`src/rtl/occupancy_update_pkg.sv`:
```
`default_nettype none
`timescale 1ns/1ps
// ============================================================================
// Module      : occupancy_pkg
// Description : Shared types and default increments for the occupancy updater.
// Revision    : 1.0 - initial release
// ============================================================================
package occupancy_pkg;

    localparam int c_CELL_WIDTH_DEFAULT    = 8;
    localparam int c_LOG_ODDS_OCC_DEFAULT  = 9;
    localparam int c_LOG_ODDS_FREE_DEFAULT = -3;

    typedef enum logic [1:0] {
        RUN           = 2'd0,
        CLEAR_PENDING = 2'd1,
        CLEARING      = 2'd2
    } occ_state_t;

    typedef logic signed [c_CELL_WIDTH_DEFAULT-1:0] log_odds_t;

endpackage
`default_nettype wire

```
`src/rtl/occupancy_update_if.sv`:
```
`default_nettype none
`timescale 1ns/1ps
// ============================================================================
// Module      : occupancy_update_if
// Description : Update request, map RAM port and status signals of the updater.
// Revision    : 1.0 - initial release
// ============================================================================
interface occupancy_update_if
    import occupancy_pkg::*;
#(
    parameter int X_WIDTH    = 8,
    parameter int Y_WIDTH    = 8,
    parameter int CELL_WIDTH = c_CELL_WIDTH_DEFAULT
) ();

    logic                         write_enable;
    logic                         cell_is_free;
    logic [X_WIDTH-1:0]           cell_x;
    logic [Y_WIDTH-1:0]           cell_y;
    logic                         clear;
    logic                         rd_en;
    logic [X_WIDTH+Y_WIDTH-1:0]   rd_addr;
    logic [CELL_WIDTH-1:0]        rd_data;
    logic                         wr_en;
    logic [X_WIDTH+Y_WIDTH-1:0]   wr_addr;
    logic [CELL_WIDTH-1:0]        wr_data;
    logic                         occupancy_busy;
    logic                         overrun;

    // Upstream ray tracer plus the map RAM
    modport master (
        output write_enable, cell_is_free, cell_x, cell_y, clear, rd_data,
        input  rd_en, rd_addr, wr_en, wr_addr, wr_data, occupancy_busy, overrun
    );

    modport slave (
        input  write_enable, cell_is_free, cell_x, cell_y, clear, rd_data,
        output rd_en, rd_addr, wr_en, wr_addr, wr_data, occupancy_busy, overrun
    );

endinterface
`default_nettype wire

```
`src/rtl/occupancy_update_sat_add.sv`:
```
`default_nettype none
`timescale 1ns/1ps
// ============================================================================
// Module      : log_odds_sat_add
// Description : Combinational signed adder clamped to the CELL_WIDTH range.
// Revision    : 1.0 - initial release
// ============================================================================
module log_odds_sat_add #(
    parameter int CELL_WIDTH = 8
) (
    input  wire logic signed [CELL_WIDTH-1:0] i_old,
    input  wire logic signed [CELL_WIDTH-1:0] i_inc,
    output logic      signed [CELL_WIDTH-1:0] o_sum
);

    localparam logic signed [CELL_WIDTH-1:0] c_MAX = {1'b0, {(CELL_WIDTH-1){1'b1}}};
    localparam logic signed [CELL_WIDTH-1:0] c_MIN = {1'b1, {(CELL_WIDTH-1){1'b0}}};

    logic signed [CELL_WIDTH:0] w_sum;

    assign w_sum = {i_old[CELL_WIDTH-1], i_old} + {i_inc[CELL_WIDTH-1], i_inc};

    // The two top bits of the widened sum disagree only on overflow
    always_comb begin
        o_sum = w_sum[CELL_WIDTH-1:0];
        if (w_sum[CELL_WIDTH] != w_sum[CELL_WIDTH-1]) begin
            o_sum = w_sum[CELL_WIDTH] ? c_MIN : c_MAX;
        end
    end

endmodule
`default_nettype wire

```
`src/rtl/occupancy_update.sv`:
```
`default_nettype none
`timescale 1ns/1ps
// ============================================================================
// Module      : occupancy_update
// Description : Pipelined log-odds read-modify-write with forwarding and map clear sweep.
// Revision    : 1.0 - initial release
// ============================================================================
module occupancy_update
    import occupancy_pkg::*;
#(
    parameter int X_WIDTH       = 8,
    parameter int Y_WIDTH       = 8,
    parameter int CELL_WIDTH    = c_CELL_WIDTH_DEFAULT,
    parameter int LOG_ODDS_OCC  = c_LOG_ODDS_OCC_DEFAULT,
    parameter int LOG_ODDS_FREE = c_LOG_ODDS_FREE_DEFAULT
) (
    input  wire logic         clock,
    input  wire logic         reset_n,
    occupancy_update_if.slave bus
);

    localparam int c_ADDR_WIDTH = X_WIDTH + Y_WIDTH;
    localparam logic signed [CELL_WIDTH-1:0] c_INC_OCC  = CELL_WIDTH'(LOG_ODDS_OCC);
    localparam logic signed [CELL_WIDTH-1:0] c_INC_FREE = CELL_WIDTH'(LOG_ODDS_FREE);

    occ_state_t                      r_state;
    logic                            r_s1_valid;
    logic                            r_s1_free;
    logic        [c_ADDR_WIDTH-1:0]  r_s1_addr;
    logic                            r_s2_valid;
    logic                            r_wr_en;
    logic        [c_ADDR_WIDTH-1:0]  r_wr_addr;
    logic signed [CELL_WIDTH-1:0]    r_wr_data;
    logic                            r_s3_valid;
    logic        [c_ADDR_WIDTH-1:0]  r_s3_addr;
    logic signed [CELL_WIDTH-1:0]    r_s3_data;
    logic        [c_ADDR_WIDTH:0]    r_sweep_cnt;
    logic                            r_overrun;

    logic                            w_accept;
    logic                            w_sweep_start;
    logic        [c_ADDR_WIDTH-1:0]  w_rd_addr;
    logic signed [CELL_WIDTH-1:0]    w_old;
    logic signed [CELL_WIDTH-1:0]    w_inc;
    logic signed [CELL_WIDTH-1:0]    w_new;

    assign w_rd_addr     = {bus.cell_y, bus.cell_x};
    assign w_accept      = reset_n & bus.write_enable & (r_state != CLEARING);
    assign w_sweep_start = (r_state == CLEAR_PENDING) & ~r_s1_valid & ~r_s2_valid
                         & ~bus.write_enable;
    assign w_inc         = r_s1_free ? c_INC_FREE : c_INC_OCC;

    // Newer in-flight values override the RAM, which has not seen them yet
    always_comb begin
        w_old = bus.rd_data;
        if (r_s2_valid && (r_wr_addr == r_s1_addr)) begin
            w_old = r_wr_data;
        end else if (r_s3_valid && (r_s3_addr == r_s1_addr)) begin
            w_old = r_s3_data;
        end
    end

    log_odds_sat_add #(
        .CELL_WIDTH (CELL_WIDTH)
    ) u_sat_add (
        .i_old (w_old),
        .i_inc (w_inc),
        .o_sum (w_new)
    );

    always_ff @(posedge clock or negedge reset_n) begin
        if (!reset_n) begin
            r_state     <= RUN;
            r_s1_valid  <= 1'b0;
            r_s1_free   <= 1'b0;
            r_s1_addr   <= '0;
            r_s2_valid  <= 1'b0;
            r_wr_en     <= 1'b0;
            r_wr_addr   <= '0;
            r_wr_data   <= '0;
            r_s3_valid  <= 1'b0;
            r_s3_addr   <= '0;
            r_s3_data   <= '0;
            r_sweep_cnt <= '0;
            r_overrun   <= 1'b0;
        end else begin
            r_s1_valid <= w_accept;
            r_s1_addr  <= w_rd_addr;
            r_s1_free  <= bus.cell_is_free;
            r_s2_valid <= r_s1_valid;
            r_wr_en    <= 1'b0;

            if (r_s1_valid) begin
                r_wr_en   <= 1'b1;
                r_wr_addr <= r_s1_addr;
                r_wr_data <= w_new;
            end

            if (r_s2_valid) begin
                r_s3_valid <= 1'b1;
                r_s3_addr  <= r_wr_addr;
                r_s3_data  <= r_wr_data;
            end

            case (r_state)
                RUN: begin
                    if (bus.clear) begin
                        r_state <= CLEAR_PENDING;
                    end
                end
                CLEAR_PENDING: begin
                    if (w_sweep_start) begin
                        r_state     <= CLEARING;
                        r_sweep_cnt <= '0;
                        r_s3_valid  <= 1'b0;
                    end
                end
                CLEARING: begin
                    if (bus.write_enable) begin
                        r_overrun <= 1'b1;
                    end
                    // Counter MSB set means the last address is on wr_* this cycle
                    if (r_sweep_cnt[c_ADDR_WIDTH]) begin
                        r_state <= RUN;
                    end else begin
                        r_wr_en     <= 1'b1;
                        r_wr_addr   <= r_sweep_cnt[c_ADDR_WIDTH-1:0];
                        r_wr_data   <= '0;
                        r_sweep_cnt <= r_sweep_cnt + 1'b1;
                    end
                end
                default: begin
                    r_state <= RUN;
                end
            endcase
        end
    end

    assign bus.rd_en          = w_accept;
    assign bus.rd_addr        = w_rd_addr;
    assign bus.wr_en          = r_wr_en;
    assign bus.wr_addr        = r_wr_addr;
    assign bus.wr_data        = r_wr_data;
    assign bus.occupancy_busy = r_s1_valid | r_s2_valid | (r_state != RUN);
    assign bus.overrun        = r_overrun;

endmodule
`default_nettype wire

```
`src/flat_wrapper.sv`:
```
// flat-port wrapper written by rule: the top's interface ports become plain ports
module occupancy_update_flat import occupancy_pkg::*;
#(
    parameter int X_WIDTH       = 8,
    parameter int Y_WIDTH       = 8,
    parameter int CELL_WIDTH    = c_CELL_WIDTH_DEFAULT,
    parameter int LOG_ODDS_OCC  = c_LOG_ODDS_OCC_DEFAULT,
    parameter int LOG_ODDS_FREE = c_LOG_ODDS_FREE_DEFAULT
)
  (clock, reset_n, bus_write_enable, bus_cell_is_free, bus_cell_x, bus_cell_y, bus_clear, bus_rd_data, bus_rd_en, bus_rd_addr, bus_wr_en, bus_wr_addr, bus_wr_data, bus_occupancy_busy, bus_overrun);
  occupancy_update_if #(.X_WIDTH(X_WIDTH), .Y_WIDTH(Y_WIDTH), .CELL_WIDTH(CELL_WIDTH)) bus_i ();
  input  wire logic clock;
  input  wire logic reset_n;
  input wire logic [$bits(bus_i.write_enable)-1:0] bus_write_enable;
  input wire logic [$bits(bus_i.cell_is_free)-1:0] bus_cell_is_free;
  input wire logic [$bits(bus_i.cell_x)-1:0] bus_cell_x;
  input wire logic [$bits(bus_i.cell_y)-1:0] bus_cell_y;
  input wire logic [$bits(bus_i.clear)-1:0] bus_clear;
  input wire logic [$bits(bus_i.rd_data)-1:0] bus_rd_data;
  output wire logic [$bits(bus_i.rd_en)-1:0] bus_rd_en;
  output wire logic [$bits(bus_i.rd_addr)-1:0] bus_rd_addr;
  output wire logic [$bits(bus_i.wr_en)-1:0] bus_wr_en;
  output wire logic [$bits(bus_i.wr_addr)-1:0] bus_wr_addr;
  output wire logic [$bits(bus_i.wr_data)-1:0] bus_wr_data;
  output wire logic [$bits(bus_i.occupancy_busy)-1:0] bus_occupancy_busy;
  output wire logic [$bits(bus_i.overrun)-1:0] bus_overrun;
  assign bus_i.write_enable = bus_write_enable;
  assign bus_i.cell_is_free = bus_cell_is_free;
  assign bus_i.cell_x = bus_cell_x;
  assign bus_i.cell_y = bus_cell_y;
  assign bus_i.clear = bus_clear;
  assign bus_i.rd_data = bus_rd_data;
  assign bus_rd_en = bus_i.rd_en;
  assign bus_rd_addr = bus_i.rd_addr;
  assign bus_wr_en = bus_i.wr_en;
  assign bus_wr_addr = bus_i.wr_addr;
  assign bus_wr_data = bus_i.wr_data;
  assign bus_occupancy_busy = bus_i.occupancy_busy;
  assign bus_overrun = bus_i.overrun;
  occupancy_update #(.X_WIDTH(X_WIDTH), .Y_WIDTH(Y_WIDTH), .CELL_WIDTH(CELL_WIDTH), .LOG_ODDS_OCC(LOG_ODDS_OCC), .LOG_ODDS_FREE(LOG_ODDS_FREE)) u_core (.clock(clock), .reset_n(reset_n), .bus(bus_i));
endmodule
```
`config.mk`:
```
export PLATFORM = asap7
export DESIGN_NAME = occupancy_update_flat
export DESIGN_NICKNAME = d
export VERILOG_FILES = /design/src/rtl/occupancy_update_pkg.sv /design/src/rtl/occupancy_update_if.sv /design/src/rtl/occupancy_update_sat_add.sv /design/src/rtl/occupancy_update.sv /design/src/flat_wrapper.sv
export SDC_FILE = /design/constraint.sdc
export NUM_CORES = 1
export LEC_CHECK = 0
export BUFFER_PORTS_ARGS = -buffer_cell BUFx2_ASAP7_75t_R
export CAP_MARGIN = 20
export CORE_UTILIZATION = 40
export CORNER = TC
export DETAILED_ROUTE_END_ITERATION = 8
export PLACE_DENSITY = 0.6
export SLEW_MARGIN = 30
export SYNTH_ARGS = -nofsm -noshare
export SYNTH_HDL_FRONTEND = slang
export SYNTH_HIERARCHICAL = 1
export SYNTH_MINIMUM_KEEP_SIZE = 0
export SYNTH_SLANG_ARGS = --single-unit
```
`constraint.sdc`:
```
# times in ps, capacitances in fF
create_clock -name clock -period 604 [get_ports clock]
set_input_delay 90.6 -clock clock [delete_from_list [all_inputs] [get_ports clock]]
set_output_delay 90.6 -clock clock [all_outputs]
set_load 2 [all_outputs]
```
==> flow_summary.json, run 1 <==
{
  "yosysUniqueCellTypes": 39,
  "synth-warning-count": 34,
  "swShare": 0.3331,
  "critPathArrivalTime_ps": 696,
  "final_core_util": 0.5052,
  "power.switching_uw": 95.15,
  "tightest_slew_ps": 180.5,
  "post_route_cells_drive_above_1_share": 0.4224,
  "clkLatencyLatePin_ps": 66,
  "die_h_um": 15.92,
  "h-tree-depth": 3,
  "drv_cap": 0,
  "power_frac_seq": 0.394,
  "final_nets": 786,
  "combPwrFrac": 0.203,
  "hpwl_mm": 1.260,
  "dieArea_um2": 253.3,
  "hold_path.class": "in -> reg",
  "avgSynthCellArea_um2": 0.1453,
  "path_max_fanout": 7,
  "tritoncts": "done",
  "fin_ws_ps": -30.58,
  "viasPerCell": 6.659,
  "cts-root-buf": "BUFx4",
  "clk_pin_slew_ps": 29,
  "synthCells": 533,
  "top_level_ports": 73,
  "synth_seq_area_share": 0.4355,
  "period_share": 1.051,
  "wl_per_cell_um": 1.973,
  "p_leak_nw": 77.66,
  "setup_violations": 7,
  "drt_iter0_drc": 186,
  "gp_congestion": 0.5670,
  "powerDensity_mw_per_mm2": 2959,
  "num_rows": 51,
  "cp-end-kind": "register",
  "dp.cells": 840,
  "grt_overflow": 0,
  "vias": 5740,
  "placed_area_um2": 93.60,
  "ant_nets": 0,
  "final_cells": 862,
  "maxSlewViolCount": 0,
  "cts_inserted_buffers": 9,
  "cts_buffer_depth": 2,
  "track_usage": 0.08303,
  "cts_hold_buf": 0,
  "diodes": 0,
  "fmax_mhz": 1576,
  "netlist_area_um2": 77.46,
  "ir_drop_mv": 1.073,
  "cp.required_ps": 666,
  "dieWidth_um": 15.92,
  "grt_first_pass_wirelength_mm": 2.641,
  "first_global_vias": 5336,
  "start_util": 0.4054,
  "wl_mm": 1.701,
  "start_kind": "register",
  "status": "complete, but fails checks",
  "syn2layout_area_growth_pct": 24.62,
  "grt_max_degree": 68,
  "drc": 0,
  "hold_violations": 0,
  "synthArstFlopShare": 1.000,
  "synth_top_flop_cell": "DFFASRHQNx1",
  "p_clk_frac": 0.404,
  "port_buffers": 72,
  "cts.sinks": 89,
  "core_area_um2": 191.1,
  "internal-power_uw": 190.4,
  "max_slew_margin": 0.4358,
  "violations": "setup timing",
  "fin_area_um2": 96.53,
  "ys_ff_latch": 89,
  "period_needed_ps": 634.6,
  "finalClockSkew_ps": 4.920,
  "dr.pass1.iters": 4,
  "crit_type": "reg -> reg",
  "rsz0062_at_grt": "yes"
}
## cells by family after synthesis
group                      Yosys count  share of synthesized area
and+or+nand+nor                    136                     0.1688
adders and majority gates           10                    0.01882
AOI/OAI and AO/OA                  152                     0.2321
other                                2                   0.001129
buffers and inverters              114                    0.08150
DFF                                 89                     0.4355
xor gates and xnor gates            30                    0.06211
## state kept, by name, summed over array words and instances (netlist names)
name                flops
u_core/r_state          2
u_core/bus.overrun      1
u_core/bus.wr_en        1
u_core/bus.wr_data      8
u_core/r_s3_data        8
u_core/r_s1_valid       1
u_core/r_s2_valid       1
u_core/bus.wr_addr     16
u_core/r_s1_free        1
u_core/r_s3_addr       16
u_core/r_s1_addr       16
u_core/r_s3_valid       1
u_core/r_sweep_cnt     17
## power groups by stage
| stage | logic, mW | clock network (mW) | registers [mW] |
|---|---|---|---|
| after floorplan | 0.0367 | 0 | 0.117 |
| after global placement | 0.0539 | 0 | 0.116 |
| after detailed placement | 0.0544 | 0 | 0.116 |
| after CTS | 0.0551 | 0.116 | 0.113 |
| after global routing | 0.0607 | 0.121 | 0.113 |
| final | 0.0579 | 0.115 | 0.112 |
## layer usage
metal  track usage  vias to the layer above  share of wire  wire [µm]
M3          0.1837                      271           0.54        924
M1               -                     2150              -          -
M2          0.1771                     3259           0.36        605
M7               0                        -              0          0
M4         0.02035                       60          0.071        120
M5         0.02097                        0          0.029         50
M6               0                        0              0          0
## synth_stat cells (7+ instances only)
library cell / n / share of area
OA31x2: 7 / 0.020
OA21x2: 34 / 0.045
NOR3x1: 10 / 0.021
AND2x2: 13 / 0.015
OR3x1: 9 / 0.010
OAI21x1: 9 / 0.014
OA211x2: 29 / 0.044
XNOR2x2: 11 / 0.023
MAJx2: 8 / 0.014
OR2x2: 15 / 0.017
OR4x1: 15 / 0.020
AND3x1: 10 / 0.011
NAND2x1: 48 / 0.054
DFFASRHQNx1: 89 / 0.44
XOR2x2: 19 / 0.039
INVx1: 70 / 0.040
BUFx2: 43 / 0.040
AO21x1: 40 / 0.045
## path summary, 6_finish.rpt
kind	startpoint	to	slack, ps	cells past startpoint
max in group asynchronous	reset_n	u_core/r_sweep_cnt[2]	413	4
worst min-delay path	bus_cell_is_free	u_core/r_s1_free	21	1
min in group asynchronous	reset_n	u_core/r_s3_data[2]	23	1
worst max-delay path	u_core/r_s1_addr[8]	u_core/bus.wr_data[5]	-31	19
worst max register to register	u_core/r_s1_addr[8]	u_core/bus.wr_data[5]	-31	19
worst min register to register	u_core/r_s3_valid	u_core/r_s3_valid	58	1
## critical path, stage by stage, from the launching register on
cell         delay [ps]
DFFASRHQNx1          74
XOR2x2               33
OR4x1                37
OR4x2                57
OR4x1                41
OA31x2               29
AO221x1              28
AO32x1               31
OA211x2              39
MAJx2                27
MAJx2                28
FAx1                 29
BUFx3                28
INVx3                 7
AND3x1               15
OA211x2              36
AOI21x1              16
AOI22x1              11
OR2x2                25
OA211x2              37
## final cells by class
class                   instances  area, µm²
inverters                      70      3.149
flip-flops and latches         89      33.74
multi-input cells             328      37.35
clock buffers                  12      1.502
repair buffers                155      12.96
tie cells                     102      4.461
well taps                     102      2.974
clock inverters                 4     0.3937
fillers                      1005      94.57
## stage by stage
stage | hold slack (ps) | setup WS, ps | total power, mW | setup TNS (ps)
after detailed placement | 58.40 | -44.88 | 0.1707 | -202.7
after floorplan | 54.74 | -52.06 | 0.1537 | -83.84
after CTS | 18.70 | -34.85 | 0.2837 | -148.2
after global routing | 14.87 | -41.03 | 0.2943 | -208.4
after global placement | 58.02 | -32.71 | 0.1702 | -124.5
final | 20.61 | -30.58 | 0.2857 | -130.4
## cells in the final DEF (no fill, tap or decap), types with 7 or more instances in the layout
cell         netlist  final
TIEHIx1            1     99
DFFASRHQNx1       89     89
BUFx3              0     81
BUFx2             43     71
INVx1             70     66
NAND2x1           48     48
AO21x1            40     40
OA21x2            34     34
OA211x2           29     29
XOR2x2            19     19
OR2x2             15     15
OR4x1             15     13
AND2x2            13     13
XNOR2x2           11     11
NOR3x1            10     10
AND3x1            10     10
BUFx4              0      9
OR3x1              9      9
OAI21x1            9      9
MAJx2              8      8
OA31x2             7      7
## what timing repair did
action / 4_1_cts / 5_1_grt
gates resized for setup: 2 / 3
cloned: 0 / 0
setup buffers: 2 / 2
endpoints found under the setup margin: 7 / 7
pin swaps: 6 / 6
(Power assumes the default switching activity.)
==> inputs of run 2 (changes only) <==
--- a/config.mk
+++ b/config.mk
@@ -10,10 +10,7 @@
 export CORE_UTILIZATION = 40
 export CORNER = TC
 export DETAILED_ROUTE_END_ITERATION = 8
-export PLACE_DENSITY = 0.6
-export SLEW_MARGIN = 30
+export PLACE_DENSITY = 0.61
 export SYNTH_ARGS = -nofsm -noshare
 export SYNTH_HDL_FRONTEND = slang
-export SYNTH_HIERARCHICAL = 1
-export SYNTH_MINIMUM_KEEP_SIZE = 0
 export SYNTH_SLANG_ARGS = --single-unit
==> flow_summary.json, run 2 <==
{
  "tns_ps": 0,
  "largest-register": "u_core.r_sweep_cnt",
  "viasPerCell": 6.735,
  "mostFrequentLayoutCells": "DFFASRHQNx1, TIEHIx1, BUFx2",
  "h-tree-depth": 3,
  "synth_top_cell_area_share": 0.4626,
  "port_buffers": 72,
  "swShare": 0.3212,
  "crit_chain": "XOR2x2 -> OR4x1 -> NOR3x1 -> NAND2x2 -> OA211x2 -> AOI21x1 -> AND2x2 -> FAx1 -> AND2x2 -> AO32x1 -> INVx3 -> OA21x2 -> FAx1 -> BUFx3 -> XNOR2x2 -> OR5x1 -> NAND2x2",
  "ir_drop_mv": 1.088,
  "start_kind": "register",
  "top_level_ports": 73,
  "power.total_uw": 253.0,
  "synth_most_common_cell": "DFFASRHQNx1",
  "final_core_util": 0.4862,
  "dr.pass1.iters": 4,
  "power.switching_uw": 81.25,
  "start_util": 0.4100,
  "fmax_mhz": 1673,
  "pre_cts_ws_ps": 8.243,
  "setup_violations": 0,
  "powerDensity_mw_per_mm2": 2925,
  "wl_per_cell_um": 2.074,
  "grt_max_degree": 67,
  "fill_cells": 899,
  "gp_congestion": 0.5889,
  "synth_top_flop_cell": "DFFASRHQNx1",
  "fin_ws_ps": 6.141,
  "hold_violations": 0,
  "syn2layout_area_growth_pct": 18.59,
  "tritoncts": "done",
  "cpPeakStageDelay_ps": 73,
  "num_rows": 49,
  "final_cells": 755,
  "path_max_fanout": 5,
  "grt_overflow": 0,
  "vias": 5085,
  "clk_pin_slew_ps": 27,
  "hold_path.class": "in -> reg",
  "die_h_um": 15.50,
  "tightest_slew_ps": 226.3,
  "cp_slowest_cell": "DFFASRHQNx1",
  "cts.sinks": 89,
  "post_route_cells_drive_above_1_share": 0.3851,
  "final_nets": 685,
  "wl_mm": 1.566,
  "period_needed_ps": 597.9,
  "cts_hold_buf": 0,
  "cp_top_family": "simple AND/OR/NAND/NOR gates",
  "yosys.area.top_type": "DFFASRHQNx1",
  "synthArstFlopShare": 1.000,
  "track_usage": 0.07995,
  "cp-end-kind": "register",
  "p_clk_frac": 0.403,
  "yosysUniqueCellTypes": 45,
  "diodes": 0,
  "crit_type": "reg -> reg",
  "largest_reg_flops": 17,
  "clkLatencyLatePin_ps": 66,
  "cp.required_ps": 652,
  "drc": 0,
  "whs_ps": 23.01,
  "core_area_um2": 177.9,
  "finalClockSkew_ps": 4.595,
  "cts_inserted_buffers": 9,
  "cts_buffer_depth": 2,
  "internal-power_uw": 171.7,
  "combPwrFrac": 0.154,
  "grt_first_pass_wirelength_mm": 2.437,
  "path_buf_inv": 2,
  "ant_nets": 0,
  "drt_iter0_drc": 117,
  "synth_common_cells": "DFFASRHQNx1, NAND2x1, INVx1",
  "first_global_vias": 4672,
  "dieArea_um2": 240.3,
  "power_frac_seq": 0.443,
  "reg2reg_depth": 17,
  "ys_ff_latch": 89,
  "p_leak_nw": 65.46,
  "rsz0062_at_grt": "yes",
  "maxSlewViolCount": 0,
  "hpwl_mm": 1.156,
  "period_share": 0.9898,
  "cts-root-buf": "BUFx4",
  "netlist_area_um2": 72.93,
  "status": "finished clean",
  "cp_num_cells": 17,
  "avgSynthCellArea_um2": 0.1491,
  "drv_cap": 0,
  "dp.cells": 732,
  "synth_seq_area_share": 0.4626,
  "placed_area_um2": 83.98,
  "dieWidth_um": 15.50,
  "synth-warning-count": 1,
  "holdPathStages": 1,
  "fin_area_um2": 86.49,
  "synth_area_leaders": "DFFASRHQNx1, NAND2x1, OA211x2",
  "max_slew_margin": 0.2927,
  "critPathArrivalTime_ps": 646,
  "synthCells": 489
}
run 2: cell types whose count changed after synthesis, moves of 7 or more:
cell	previous run	this run
BUFx2	43	32
INVx1	70	54
MAJx2	8	1
NAND2x1	48	55
NOR3x1	10	3
OR2x2	15	7
OA31x2	7	0
run 2: cells by family (layout without fill, tap and decap cells):
logic type                 after synthesis  in the layout  share of synthesized area
and+or+nand+nor                        132            132                     0.1735
buffers and inverters                  100            180                    0.08357
AOI/OAI and AO/OA                      134            134                     0.2057
adders and majority gates                4              4                    0.01020
other                                    1             89                  0.0005998
xor gates and xnor gates                29             29                    0.06377
DFF                                     89             89                     0.4626
run 2: area by class of cell:
cell class | instances | area, µm² | share of cell area
clock buffers | 13 | 1.443 | 0.01669
clock inverters | 2 | 0.1458 | 0.001686
inverters | 62 | 2.858 | 0.03304
multi-input cells | 299 | 33.40 | 0.3862
flip-flops and latches | 89 | 33.74 | 0.3901
well taps | 98 | 2.858 | 0.03304
tie cells | 89 | 3.893 | 0.04501
repair buffers | 103 | 8.150 | 0.09423
run 2: power by group through the flow:
stage	Sequential, mW	Combinational (mW)	Clock [mW]
5_1_grt	0.112	0.0411	0.108
3_5_place_dp	0.116	0.0370	0
3_3_place_gp	0.116	0.0370	0
4_1_cts	0.112	0.0371	0.103
2_1_floorplan	0.116	0.0265	0
6_report	0.112	0.0391	0.102
run 2: what timing repair did:
action / in CTS / in global routing
endpoints found under the setup margin: 0 / 7
setup buffers: 0 / 8
resized for setup: 0 / 3
run 2: per-layer routing:
layer | track usage | up-vias | routed length, µm
M1 | - | 1872 | -
M2 | 0.1797 | 2921 | 598
M3 | 0.1655 | 233 | 811
M4 | 0.01494 | 59 | 98
M5 | 0.02935 | 0 | 58
M6 | 0 | 0 | 0
M7 | 0 | - | 0
run 2: final timing paths:
path / from / end / slack [ps]
max: u_core.r_s1_addr[10] / u_core.bus.wr_data[6] / 6
min reg2reg: u_core.r_s3_valid / u_core.r_s3_valid / 63
min: bus_cell_y[3] / u_core.r_s1_addr[11] / 23
min in group asynchronous: reset_n / u_core.r_s3_addr[11] / 25
max in group asynchronous: reset_n / u_core.r_s3_data[4] / 462
max reg2reg: u_core.r_s1_addr[10] / u_core.bus.wr_data[6] / 6
run 2: worst reg2reg max path: cells and delay by family (launching register included):
kind                     cells  stage delay (ps)
AND/OR/NAND/NOR              7              206
AO/OA/AOI/OAI                4              122
adder cells (fa/ha/maj)      2               76
flip-flops                   1               73
XOR/XNOR                     2               66
buffers and inverters        2               38
==> inputs of run 3 (changes only) <==
--- a/config.mk
+++ b/config.mk
@@ -11,6 +11,7 @@
 export CORNER = TC
 export DETAILED_ROUTE_END_ITERATION = 8
 export PLACE_DENSITY = 0.61
+export RECOVER_POWER = 50
 export SYNTH_ARGS = -nofsm -noshare
 export SYNTH_HDL_FRONTEND = slang
 export SYNTH_SLANG_ARGS = --single-unit
==> flow_summary.json, run 3 (same netlist as run 2, synthesis figures left out) <==
{
  "status": "finished clean",
  "rsz0062_at_grt": "yes",
  "port_buffers": 72,
  "powerDensity_mw_per_mm2": 2929,
  "grt_first_pass_wirelength_mm": 2.437,
  "cp-end-kind": "register",
  "track_usage": 0.07995,
  "seq_area_um2": 33.74,
  "fin_ws_ps": 7.309,
  "finalClockSkew_ps": 4.577,
  "cts_hold_buf": 0,
  "setup_violations": 0,
  "grt_max_degree": 67,
  "dr.pass1.iters": 3,
  "tritoncts": "done",
  "min_to": "u_core.r_s1_addr[11]",
  "path_max_fanout": 5,
  "multiInputGateArea_um2": 33.40,
  "drt_iter0_drc": 117,
  "vias": 5086,
  "max_slew_margin": 0.05099,
  "fmax_mhz": 1676,
  "drv_cap": 0,
  "cp.required_ps": 653,
  "largest_reg_flops": 17,
  "whs_ps": 22.95,
  "critPathArrivalTime_ps": 645,
  "pre_cts_ws_ps": 8.243,
  "crit_type": "reg -> reg",
  "period_share": 0.9879,
  "fill_cells": 902,
  "gp_congestion": 0.5889,
  "final_nets": 685,
  "cts_inserted_buffers": 9,
  "core_area_um2": 177.9,
  "first_global_vias": 4672,
  "viasPerCell": 6.736,
  "wl_mm": 1.567,
  "p_leak_nw": 65.29,
  "diodes": 0,
  "syn2layout_area_growth_pct": 18.47,
  "hold_violations": 0,
  "start_kind": "register",
  "hpwl_mm": 1.156,
  "ir_drop_mv": 1.088,
  "hold_path.class": "in -> reg",
  "reg2reg_to": "u_core.bus.wr_data[6]",
  "rrSetupSlack_ps": 7,
  "holdCritStartpoint": "bus_cell_y[3]",
  "h-tree-depth": 3,
  "dieWidth_um": 15.50,
  "reg2reg_from": "u_core.r_s1_addr[10]",
  "cts.sinks": 89,
  "drc": 0,
  "largest-register": "u_core.r_sweep_cnt",
  "period_needed_ps": 596.7,
  "grt_overflow": 0,
  "wl_per_cell_um": 2.075,
  "mostFrequentLayoutCells": "DFFASRHQNx1, TIEHIx1, BUFx2",
  "clkLatencyLatePin_ps": 66,
  "dieArea_um2": 240.3,
  "clk_pin_slew_ps": 27,
  "post_route_cells_drive_above_1_share": 0.3851,
  "holdPathStages": 1,
  "tightest_slew_ps": 303.7,
  "die_h_um": 15.50,
  "cts_buffer_depth": 2,
  "num_rows": 49,
  "start_util": 0.4100,
  "ant_nets": 0,
  "reg2reg_depth": 17,
  "maxSlewViolCount": 0,
  "cts-root-buf": "BUFx4",
  "top_level_ports": 73
}
run 3: power by group:
part	leakage, nW	internal [mW]	switching, mW
Combinational	49.5	0.0177	0.0212
Sequential	13.9	0.110	0.00214
Clock	1.91	0.0439	0.0582
run 3: worst max-delay path by stage:
| stage | from | endpoint | slack (ps) |
|---|---|---|---|
| after floorplan | u_core.r_s1_addr[9] | u_core.bus.wr_data[6] | 2 |
| after global placement | u_core.r_s1_addr[12] | u_core.bus.wr_data[5] | 15 |
| after detailed placement | u_core.r_s1_addr[10] | u_core.bus.wr_data[5] | 8 |
| after CTS | u_core.r_s1_addr[10] | u_core.bus.wr_data[5] | 2 |
| after global routing | u_core.r_s1_addr[3] | u_core.bus.wr_data[6] | -12 |
| final | u_core.r_s1_addr[10] | u_core.bus.wr_data[6] | 7 |
run 3: what timing repair did:
action,in CTS,in global routing
endpoints found under the setup margin,0,7
setup buffers,0,8
gates resized for setup,0,3
run 3: stage by stage:
stage	setup TNS (ps)	total power [mW]	cells	utilization	instance area [µm²]
floorplan	0	0.1422	577	-	76.91
global placement	0	0.1526	732	0.4721	83.98
detailed placement	0	0.1528	732	0.4721	83.98
global route	-23.44	0.2614	755	0.4857	86.40
CTS	0	0.2526	747	0.4810	85.57
finish	0	0.2531	755	0.4857	86.40
run 3: area by class of cell:
class	instances	share of cell area
clock buffer	13	0.01671
clock inverter	2	0.001687
inverter	62	0.03307
multi-input combinational	299	0.3866
sequential	89	0.3905
tap	98	0.03307
tie	89	0.04506
timing repair buffer	103	0.09332
run 3: routing by layer:
metal	global-route usage	part of all wire	wire length (µm)
M5	0.02935	0.036	56
M7	0	0	0
M6	0	0	0
M2	0.1797	0.38	597
M3	0.1655	0.52	812
M4	0.01494	0.064	100
run 3: critical path: stages (launching register included):
cell	delay, ps
DFFASRHQNx1	73
XOR2x2	33
OR4x1	46
NOR3x1	24
NAND2x2	15
OA211x2	41
AOI21x1	19
AND2x2	27
FAx1	23
AND2x2	28
AO32x1	37
INVx3	10
OA21x2	25
FAx1	53
BUFx3	28
XNOR2x2	33
OR5x1	48
NAND2x2	16
